File: config.mk
export PLATFORM = asap7
export DESIGN_NAME = keypad_loader
export DESIGN_NICKNAME = d
export VERILOG_FILES = /design/src/rtl/keypad_loader.sv
export SDC_FILE = /design/constraint.sdc
export NUM_CORES = 1
export LEC_CHECK = 0
export BUFFER_PORTS_ARGS = -buffer_cell BUFx3_ASAP7_75t_R
export CORE_MARGIN = 1
export CORE_UTILIZATION = 38
export CORNER = WC
export CTS_CLUSTER_DIAMETER = 25
export DETAILED_ROUTE_END_ITERATION = 10
export SLEW_MARGIN = 25
export SYNTH_ARGS = -nofsm -noshare
export SYNTH_HDL_FRONTEND = slang
export SYNTH_SLANG_ARGS = --single-unit
File: constraint.sdc
# times in ps, capacitances in fF
create_clock -name clock -period 540 [get_ports clock]
set_clock_uncertainty 10 [all_clocks]
set_input_delay 108 -clock clock [delete_from_list [all_inputs] [get_ports clock]]
set_output_delay 108 -clock clock [all_outputs]
set_load 10 [all_outputs]
File: src/rtl/keypad_loader.sv
// rtl/keypad_loader.sv - debounced 10-key keypad to BCD digit loader for the countdown timer
// Optional build macro: KEYPAD_LOADER_DIGIT_LIMIT_EN (suppress loads once three digits are entered)
module keypad_loader #(
    parameter int DEBOUNCE_CYCLES = 4,
    parameter int CNT_W           = 8
) (
    input  logic       clock,
    input  logic       clear,
    input  logic [9:0] keys,
    input  logic       lock,
    output logic [3:0] data_out,
    output logic       loadn,
    output logic [1:0] digit_count,
    output logic       busy
);

    typedef enum logic [1:0] {
        IDLE       = 2'd0,
        PRESS_DB   = 2'd1,
        LOAD       = 2'd2,
        RELEASE_DB = 2'd3
    } state_t;

    // One extra bit so the increment can be compared without wrapping.
    localparam logic [CNT_W:0] DB_LIMIT = (CNT_W + 1)'(DEBOUNCE_CYCLES);

    state_t           state, state_n;
    logic [CNT_W-1:0] cnt, cnt_n;
    logic [9:0]       cap, cap_n;
    logic [3:0]       data_n;
    logic             loadn_n;
    logic [1:0]       count_n;
    logic             busy_n;

    logic [CNT_W:0]   cnt_inc;
    logic             cnt_done;
    logic             key_valid;
    logic             load_en;

    // Binary index of the single set bit of a one-hot keypad pattern.
    function automatic logic [3:0] onehot_index(input logic [9:0] v);
        logic [3:0] idx;
        idx = 4'd0;
        for (int i = 0; i < 10; i++) begin
            if (v[i]) idx = 4'(i);
        end
        return idx;
    endfunction

    assign cnt_inc   = {1'b0, cnt} + (CNT_W + 1)'(1);
    assign cnt_done  = (cnt_inc >= DB_LIMIT);
    assign key_valid = (keys != 10'd0) && ((keys & (keys - 10'd1)) == 10'd0);

`ifdef KEYPAD_LOADER_DIGIT_LIMIT_EN
    // Keep the minutes digit safe: a fourth digit debounces but never shifts in.
    assign load_en = (digit_count != 2'd3);
`else
    assign load_en = 1'b1;
`endif

    // Next-state, counter and registered-output computation.
    always_comb begin
        state_n = state;
        cnt_n   = cnt;
        cap_n   = cap;
        data_n  = data_out;
        loadn_n = 1'b1;
        count_n = digit_count;
        case (state)
            IDLE: begin
                if (!lock && key_valid) begin
                    state_n = PRESS_DB;
                    cap_n   = keys;
                    cnt_n   = CNT_W'(1);
                end
            end
            PRESS_DB: begin
                if (lock || (keys != cap)) begin
                    state_n = IDLE;
                    cnt_n   = '0;
                end else if (cnt_done) begin
                    state_n = LOAD;
                    cnt_n   = '0;
                    if (load_en) begin
                        loadn_n = 1'b0;
                        data_n  = onehot_index(cap);
                    end
                    if (digit_count != 2'd3) count_n = digit_count + 2'd1;
                end else begin
                    cnt_n = cnt_inc[CNT_W-1:0];
                end
            end
            LOAD: begin
                state_n = RELEASE_DB;
                cnt_n   = '0;
            end
            RELEASE_DB: begin
                if (keys == 10'd0) begin
                    if (cnt_done) begin
                        state_n = IDLE;
                        cnt_n   = '0;
                    end else begin
                        cnt_n = cnt_inc[CNT_W-1:0];
                    end
                end else begin
                    cnt_n = '0;
                end
            end
            default: begin
                state_n = IDLE;
                cnt_n   = '0;
            end
        endcase
        busy_n = (state_n != IDLE);
    end

    // State and output registers; clear drops everything to idle immediately.
    always_ff @(posedge clock or negedge clear) begin
        if (!clear) begin
            state       <= IDLE;
            cnt         <= '0;
            cap         <= '0;
            data_out    <= 4'd0;
            loadn       <= 1'b1;
            digit_count <= 2'd0;
            busy        <= 1'b0;
        end else begin
            state       <= state_n;
            cnt         <= cnt_n;
            cap         <= cap_n;
            data_out    <= data_n;
            loadn       <= loadn_n;
            digit_count <= count_n;
            busy        <= busy_n;
        end
    end

endmodule

# After elaboration in Yosys (flattened, before gate mapping)
# Cells that the tools add are included.
[classes] n_addsub=3 magnitude_cmp=1 eq_ne=6 muxes=23 n_bitwise=2 n_reduce_logical=12
[ops] op="4-bit 2-to-1 mux" count=8
[ops] op="8-bit 2-to-1 mux" count=4
[ops] op="8-bit case mux with 4 select lines" count=1
[ops] op="10-bit zero test" count=2
[ops] op="10-bit AND" count=1
[ops] op="2-bit 2-to-1 mux" count=5
[ops] op="10-bit != test" count=1
[ops] op="10-bit nonzero test" count=1
[ops] op="10-bit by 1-bit subtractor with 10-bit output (second input constant)" count=1
[ops] op="8-bit by 1-bit adder with 9-bit output (second input constant)" count=1
[ops] op="9-bit by 3-bit >= comparator with 1-bit output (second input constant)" count=1
[ops] op="2-bit case mux with 4 select lines" count=1
[ops] op="2-bit == test (second input constant)" count=2
[ops] op="1-bit 2-to-1 mux" count=4
[ops] op="2-bit != test (second input constant)" count=2
[ops] op="4-bit AND reduction" count=1
[ops] op="3-bit AND reduction" count=1
[ops] op="2-bit by 1-bit adder with 2-bit output (second input constant)" count=1
[ops] op="2-bit by 1-bit == test with 1-bit output (second input constant)" count=1
[ops] op="1-bit logical AND" count=2
[ops] op="2-bit zero test" count=1
[ops] op="2-bit AND reduction" count=1
[ops] op="2-bit nonzero test" count=1
[ops] op="1-bit zero test" count=1
[ops] op="2 further kinds" count=2
[word_totals] regBits=28 inputBits=13 wordCells=54

# Logic depth before layout (Yosys ltp)
# Gate-level depths: netlist (run 1).
[depth] word_depth=9 ltp_mapped=7 depth_no_buf=6

# Least setup slack after synthesis (run 1)
# OpenSTA, ideal clock, no wires.
[synth_timing] path_type="reg-to-reg" from="register cap[3]" to="register data_out[3]" setup_time_ps=34.2 arrival_ps=469.7 t_required_ps=495.8 path_slack_ps=26.0 stages_incl_launch_ff=8 n_path_buf=1 period_less_slack_ps=514.0 cell_sequence="DFFASRHQNx1 XNOR2x2 OR4x1 OR5x1 OR3x1 BUFx6f NAND2x1 OA21x2"
[synth_via] elab_chain_len=7 word_cells_on_any_way=11
[synth_lines] element="start, declared" line="29" source="logic [9:0] cap, cap_n;"
[synth_lines] element="start signal, assigned" line="130" source="cap <= cap_n;"
[synth_lines] element="4-bit 2-to-1 mux (7 in a row)" line="45" source="if (v[i]) idx = 4'(i);"
[synth_lines] element="end signal, assigned" line="131" source="data_out <= data_n;"
[synth_lines] element="end, declared" line="11" source="output logic [3:0] data_out,"
# Parallel ways exist; a longest one is shown, timed or not.
# A chain may end at the register's enable or synchronous reset.

# Worst setup path in the final report (run 1)
[layout_timing] from="register cap[6]" to="register digit_count[1]"
[layout_via] elab_chain_len=4
[layout_lines] element="10-bit != test" line="78" source="if (lock || (keys != cap)) begin"
[layout_lines] element="1-bit logical OR" line="78"
[layout_lines] element="1-bit inverter (no source line)"
[layout_lines] element="4-bit AND reduction (no source line)"
[layout_lines] element="end signal, assigned" line="133" source="digit_count <= count_n;"
[layout_lines] element="end, declared" line="13" source="output logic [1:0] digit_count,"
# No other way between the ends.

==> results of run 1 <==
## cell type report
cell class | instances | area, sq um | share of cell area (%)
clock buffer | 4 | 0.394 | 1.61
inverter | 16 | 0.700 | 2.86
multi-input combinational | 90 | 9.46 | 38.7
sequential | 22 | 8.34 | 34.1
tap | 50 | 1.46 | 5.96
tie | 22 | 0.962 | 3.94
timing repair buffer | 36 | 3.13 | 12.8
## flip-flops by register name, indices dropped and copies added, names as in the netlist
register,cells
data_out,4
state,2
digit_count,2
cap,10
loadn,1
busy,1
cnt,2
## cell usage in the layout (no fill, tap or decap), types with 2 or more instances in the layout
cell type and count:
DFFASRHQNx1 22, TIEHIx1 22, BUFx3 20, NAND2x1 19
OA21x2 17, INVx1 16, BUFx2 16, XNOR2x2 10
AO21x1 7, OR4x1 6, NOR2x1 4, OR2x2 4
OR5x1 4, OR3x1 4, AOI21x1 3, BUFx6f 3
AND2x2 2, OAI21x1 2, AND3x1 2
## per-layer routing
layer | vias up | track usage (%) | share of wire [%] | wire length, microns
M7 | - | 0 | 0 | 0
M4 | 13 | 1.96 | 7.3 | 26
M1 | 538 | - | - | -
M6 | 0 | 0 | 0 | 0
M5 | 0 | 2.33 | 3.9 | 14
M3 | 55 | 11.9 | 50 | 179
M2 | 760 | 12.0 | 38 | 136
## cell families after synthesis
family                   count (synthesis)  synth area share, %
AO/OA/AOI/OAI                           32                 17.6
XOR/XNOR                                10                 8.48
adder cells (fa/ha/maj)                  1                0.694
buffers and inverters                   19                 5.63
flip-flops                              22                 44.1
other                                    1                0.231
AND/OR/NAND/NOR                         47                 23.3
## where the power goes
group	total (mW)	leakage, nW	internal (mW)	switching (mW)
registers	0.0307	64.2	0.0306	0.0000232
clock network	0.0210	6.13	0.00936	0.0116
logic	0.00802	209	0.00374	0.00407
## through the flow
step                setup TNS [ps]  util [%]
floorplan                        0         -
global placement            -0.611      50.8
detailed placement           -24.5      50.8
CTS                              0      51.6
global route                     0      51.6
finish                           0      51.6
## worst min path at each step
stage | depth (start not counted) | slack, ps | end | start
floorplan | 0 | 55 | loadn | clear
global placement | 1 | 72 | digit_count[0] | digit_count[1]
detailed placement | 1 | 74 | digit_count[0] | digit_count[1]
CTS | 1 | 24 | state[0] | clear
global route | 1 | 20 | state[0] | clear
finish | 1 | 23 | cap[4] | clear
==> results_dict.tcl, run 1 <==
set metrics [dict create \
    die_area_sq_um 82.0 \
    final-max-slew-violation-count 0 \
    timing.hold.ws_ps 23.0 \
    clock_sinks 22 \
    dieHeight_microns 9.05 \
    num-fill-cells 276 \
    outcome "finished, final reports clean" \
    cts_tree "built" \
    start_util_pct 39.9 \
    critPathCaptureType "register" \
    r2r-start "cap[6]" \
    synth_seq_area_share_pct 44.1 \
    dr.first_iter.drc_count 43 \
    cpMostUsedCell "OR5x1" \
    hold_viol 0 \
    drt-pass1-iter-count 2 \
    cts_hold_buf 0 \
    dpl_cell_area_sq_um 24.1 \
    core-area_sq_um 47.4 \
    grt-ovfl-total 0 \
    worst_skew_pair.late_latency_ps 71 \
    synth_largest_area_cell "DFFASRHQNx1" \
    worst_pin_slew_ps 111 \
    htreeDepth 1 \
    cpPeakStageDelay_ps 106 \
    crit_buf_inv 1 \
    synth_warnings 1 \
    path_delay_family "simple AND/OR/NAND/NOR gates" \
    synth_cell_types 24 \
    path_class "reg -> reg" \
    leakage_nw 280 \
    grt_pass1_vias 1362 \
    post-route-period-util_pct 90.6 \
    ir_drop_mv 0.759 \
    grt_start_max_net_pins 23 \
    yosys-top-cells-area "DFFASRHQNx1 (44%), OA21x2 (9.2%), NAND2x1 (8.8%), XNOR2x2 (8.5%), INVx1 (3.7%)" \
    vias 1366 \
    ctsRootBufferMaster "BUFx2" \
    syn_to_final_growth_pct 29.3 \
    clkTransAtPathRegs_ps 60 \
    timing.final.ws_setup_ps 50.6 \
    fmax_ghz 2.04 \
    synth-async-reset-ratio_pct 100 \
    wl_per_cell_microns 1.48 \
    setup.worst_path.start "cap[6]" \
    cts_setup_buffers 0 \
    postLayoutCellArea_sq_um 24.5 \
    vias_per_cell 5.69 \
    min_path_type "in -> async" \
    cp_data_arrival_time_ps 525 \
    synth.cell_area_sq_um 18.9 \
    post-place-ws_ps -5.22 \
    crit_fanout 11 \
    finalCriticalPeriod_ps 489 \
    reg2reg_depth 7 \
    critPathSlowestCell "DFFASRHQNx1" \
    cts_resized 0 \
    dp_hpwl_microns 284 \
    post_layout_nonfiller_instances 240 \
    grt_pass1_wl_microns 586 \
    rrSetupSlack_ps 51 \
    cp_num_cells 7 \
    rows 25 \
    io_pins 21 \
    postSynthCellCount 132 \
    worstSetupEndpoint "digit_count[1]" \
    grt_setup_unrepaired "false" \
    cts_buffers 3 \
    grtUsageTotal_pct 5.80 \
    drv_cap 0 \
    synth_seq_cells 22 \
    p_total_uw 59.7 \
    ant_nets 0 \
    routed_wirelength_microns 356 \
    num_antenna_cells 0 \
    synthTopCellsByCount "DFFASRHQNx1 (22), NAND2x1 (19), OA21x2 (17)" \
    setup_viol 0 \
    dominantRegCellSynth "DFFASRHQNx1" \
    route.detailed.drc 0 \
    critPathLaunchType "register" \
    crit_chain "XNOR2x2, OR5x1, OR5x1, OR3x1, BUFx6f, NOR2x1, OR2x2" \
    drive_gt1_share_pct 40.0 \
    synth_top_area_share_pct 44.1 \
    die_width_microns 9.05 \
    cp.required_ps 576 \
    synth_area_per_cell_sq_um 0.143 \
    clockBufferDepth 2 \
    r2r_end "digit_count[1]" \
    max-slew-margin-rel_pct 65.4 \
    powerDensity_nw_per_um2 2440 \
    routabilityCongestion 0.481 \
    port_buffers 20 \
    placedCellCount 236 \
    nets 204 \
    synthMostInstantiatedCell "DFFASRHQNx1" \
]
Note: power is estimated with default switching activity, not from simulation.
==> run 2, diff against run 1 <==
Settings changed: BUFFER_PORTS_ARGS -buffer_cell BUFx3_ASAP7_75t_R to default, DONT_BUFFER_PORTS from default to 1, SKIP_LAST_GASP from default to 1.
==> results_dict.tcl, run 2 (synthesis results as in run 1) <==
set metrics [dict create \
    busiest_layer "M2" \
    fmax_ghz 1.97 \
    holdPathStages 1 \
    rrSetupSlack_ps 32 \
    worst_skew_pair.late_latency_ps 69 \
    io_pins 21 \
    vias 1283 \
    m2Wirelength_microns 118 \
    hp-start "keys[9]" \
    wl_m3_microns 164 \
    grt_setup_unrepaired "false" \
    cts_setup_buffers 0 \
    cts_buffers 3 \
    fin_util_pct 46.9 \
    grt_pass1_vias 1219 \
    route.detailed.drc 0 \
    post-route-period-util_pct 94.1 \
    dr.first_iter.drc_count 33 \
    use_m4_pct 2.38 \
    ctsRootBufferMaster "BUFx2" \
    dieHeight_microns 9.05 \
    rows 25 \
    cp.required_ps 575 \
    drt-pass1-iter-count 2 \
    crit_chain "XNOR2x2, OR5x1, OR5x1, OR3x1, NOR2x1, OR2x2" \
    drv_cap 0 \
    port_buffers 0 \
    max-slew-margin-rel_pct 48.1 \
    worst_pin_slew_ps 166 \
    grt_util_m3_pct 10.7 \
    vias_per_cell 5.91 \
    cpPeakStageDelay_ps 104 \
    dp_hpwl_microns 267 \
    routed_wirelength_microns 332 \
    num_antenna_cells 0 \
    clockBufferDepth 2 \
    fin_tns_setup_ps 0 \
    min_to "cap[9]" \
    grt-ovfl-total 0 \
    syn_to_final_growth_pct 17.6 \
    powerDensity_nw_per_um2 2270 \
    clkTransAtPathRegs_ps 55 \
    leakage_nw 233 \
    nets 182 \
    crit_fanout 9 \
    timing.hold.ws_ps 28.3 \
    final_cell_mix "DFFASRHQNx1 (22), TIEHIx1 (22), NAND2x1 (19)" \
    hold_viol 0 \
    cpMostUsedCell "OR5x1" \
    setup_viol 0 \
    cts_resized 0 \
    ir_drop_mv 0.670 \
    outcome "finished, final reports clean" \
    critPathLaunchType "register" \
    largest_reg_flops 10 \
    die_width_microns 9.05 \
    cts_tree "built" \
    m2_usage_pct 11.5 \
    core-area_sq_um 47.4 \
    wl_per_cell_microns 1.53 \
    top_regs "cap x10, data_out x4" \
    grtUsageTotal_pct 5.44 \
    finalCriticalPeriod_ps 508 \
    min_path_type "in -> reg" \
    grt_start_max_net_pins 23 \
    drive_gt1_share_pct 31.7 \
    cp_data_arrival_time_ps 543 \
    critPathSlowestCell "DFFASRHQNx1" \
    r2r_end "digit_count[1]" \
    clock_sinks 22 \
    critPathCaptureType "register" \
    routabilityCongestion 0.490 \
    ant_nets 0 \
    m4_length_microns 35 \
    grt_pass1_wl_microns 553 \
    die_area_sq_um 82.0 \
    final-max-slew-violation-count 0 \
    r2r-start "cap[6]" \
    htreeDepth 1 \
    reg2reg_depth 6 \
    path_class "reg -> reg" \
    start_util_pct 39.9 \
    largest_register "cap" \
]
[run 2: cell count changes in the layout (fill, tap and decap cells not counted)]
cell	change
BUFx3	-20
BUFx6f	-2
BUFx8	-1
[run 2: how the worst max path moves through the flow]
| stage | from | endpoint | slack, ps | cells after the start |
|---|---|---|---|---|
| final | cap[6] | digit_count[1] | 32 | 6 |
| after global placement | keys[4] | cap[5] | 29 | 7 |
| after detailed placement | keys[4] | cap[5] | 23 | 7 |
| after CTS | cap[6] | digit_count[1] | 31 | 6 |
| after global routing | cap[6] | digit_count[1] | 19 | 6 |
| after floorplan | cap[3] | data_out[3] | 26 | 7 |
[run 2: area by class of cell]
cell class                 instances  area (sq um)
fill                             278          25.2
inverter                          16         0.700
multi-input combinational         90          9.46
clock buffer                       3         0.219
timing repair buffer              14          1.09
tie                               22         0.962
sequential                        22          8.34
tap                               50          1.46
[run 2: per-stage QoR]
stage | total power [mW] | setup WS, ps | std cells | cell area, sq um
6_report | 0.0504 | 32.0 | 217 | 22.2
2_1_floorplan | 0.0353 | 26.0 | 153 | 19.8
3_5_place_dp | 0.0355 | 23.3 | 213 | 21.9
3_3_place_gp | 0.0355 | 28.6 | 213 | 21.9
5_1_grt | 0.0523 | 19.3 | 217 | 22.2
4_1_cts | 0.0507 | 30.8 | 217 | 22.2
[run 2: critical path: cells and delay by family (launching register included)]
family / cells / cell delay (ps)
simple gates: 5 / 308
flops: 1 / 104
xor+xnor: 1 / 61
[run 2: where the power goes]
| part | internal [mW] | switching (mW) |
|---|---|---|
| sequential | 0.0306 | 0.0000227 |
| clock | 0.00452 | 0.0106 |
| combinational | 0.00218 | 0.00229 |
| total | 0.0373 | 0.0129 |
[run 2: timing repair]
item,CTS,global route
hold buffers,1,0
hold endpoints to repair,22,0
endpoints found under the setup margin,0,0
[run 2: layer usage]
metal | part of all wire, % | up-vias
M1 | - | 493
M2 | 36 | 713
M3 | 49 | 59
M4 | 11 | 18
M5 | 4.2 | 0
M6 | 0 | 0
M7 | 0 | -
==> run 3, diff against run 2 <==
Settings changed: CORE_UTILIZATION 38 to 55, PLACE_DENSITY from default to 0.73.
==> results_dict.tcl, run 3 (synthesis results as in run 1) <==
set metrics [dict create \
    drive_gt1_share_pct 32.1 \
    setup_viol 0 \
    min_path_type "in -> reg" \
    grt_setup_unrepaired "false" \
    p_total_uw 56.2 \
    largest_register "cap" \
    critPathCaptureType "register" \
    placedCellCount 205 \
    port_buffers 0 \
    hold_viol 0 \
    post_layout_nonfiller_instances 210 \
    nets 182 \
    num_antenna_cells 0 \
    critPathLaunchType "register" \
    cts_buffers 3 \
    die_area_sq_um 61.8 \
    fin_util_pct 67.1 \
    cpMostUsedCell "OR5x1" \
    clkTransAtPathRegs_ps 58 \
    die_width_microns 7.86 \
    finalCriticalPeriod_ps 509 \
    routabilityCongestion 0.505 \
    worst_pin_slew_ps 171 \
    post-route-period-util_pct 94.3 \
    drv_cap 0 \
    ant_nets 0 \
    grtUsageTotal_pct 7.10 \
    grt_start_max_net_pins 23 \
    routed_wirelength_microns 333 \
    crit_buf_inv 0 \
    route.detailed.drc 0 \
    path_class "reg -> reg" \
    cp.required_ps 573 \
    grt_pass1_wl_microns 557 \
    leakage_nw 237 \
    cts_tree "built" \
    cts_resized 0 \
    final_cell_mix "DFFASRHQNx1 (22), TIEHIx1 (22), NAND2x1 (19)" \
    clock_sinks 22 \
    dieHeight_microns 7.86 \
    clockBufferDepth 2 \
    ir_drop_mv 2.19 \
    holdPathStages 1 \
    htreeDepth 1 \
    top_regs "cap x10, data_out x4" \
    fmax_ghz 1.96 \
    timing.hold.ws_ps 24.4 \
    syn_to_final_growth_pct 17.3 \
    drt-pass1-iter-count 2 \
    num-fill-cells 191 \
    start_util_pct 57.2 \
    crit_chain "XNOR2x2, OR5x1, OR5x1, OR3x1, AND2x2, AOI21x1" \
    vias 1265 \
    powerDensity_nw_per_um2 2530 \
    fin_tns_setup_ps 0 \
    worst_skew_pair.late_latency_ps 71 \
    crit_fanout 11 \
    reg2reg_depth 6 \
    cpPeakStageDelay_ps 104 \
    core-area_sq_um 33.1 \
    largest_reg_flops 10 \
    io_pins 21 \
    grt-ovfl-total 0 \
    cp_data_arrival_time_ps 543 \
    cp_num_cells 6 \
    final-max-slew-violation-count 0 \
    rows 21 \
    critPathSlowestCell "DFFASRHQNx1" \
    outcome "finished, final reports clean" \
    vias_per_cell 6.02 \
    grt_pass1_vias 1240 \
    ctsRootBufferMaster "BUFx2" \
    wl_per_cell_microns 1.59 \
    max-slew-margin-rel_pct 46.5 \
    dp_hpwl_microns 264 \
    path_delay_family "simple AND/OR/NAND/NOR gates" \
    dr.first_iter.drc_count 22 \
]
==> run 3: cell count changes in the layout (fill, tap and decap cells not counted), sizes merged <==
cell	previous run	this run
BUF	17	18
==> run 3: routing by layer <==
metal	global-route usage [%]	routed length, microns	vias up
M7	0	0	-
M6	0	0	0
M5	1.66	8	0
M4	2.85	36	10
M3	14.8	167	63
M2	15.5	120	698
M1	-	-	494
==> run 3: per-stage QoR <==
step | setup slack, ps | cell area, sq um
after floorplan | 26.0 | 19.8
after global placement | 25.1 | 21.7
after detailed placement | 22.3 | 21.7
after CTS | 29.6 | 22.2
after global routing | 12.0 | 22.2
final | 30.8 | 22.2
==> run 3: final cells by class <==
cell class	count	area (sq um)	share of cell area, %
tie	22	0.962	4.34
inverter	16	0.700	3.16
sequential	22	8.34	37.6
timing repair buffer	14	1.09	4.93
clock buffer	4	0.394	1.78
tap	42	1.22	5.52
multi-input combinational	90	9.46	42.7
==> run 3: final timing paths <==
| kind | endpoint | slack [ps] | start |
|---|---|---|---|
| worst max-delay path | digit_count[0] | 31 | cap[2] |
| worst min-delay path | cap[2] | 24 | keys[2] |
| min in group asynchronous | data_out[0] | 39 | clear |
| max in group asynchronous | loadn | 404 | clear |
| worst max register to register | digit_count[0] | 31 | cap[2] |
| worst min register to register | digit_count[0] | 77 | digit_count[1] |
==> run 3: repair_timing <==
action	in CTS	in global routing
setup buffers	0	0
hold endpoints to repair	22	0
setup endpoints to repair	0	0
hold buffers	1	0
==> run 3: report_power, final <==
group          switching (mW)  leakage [nW]  internal (mW)
registers           0.0000213          64.2         0.0306
logic                 0.00232           167        0.00219
clock network          0.0115          6.13        0.00936
total                  0.0138           237         0.0421
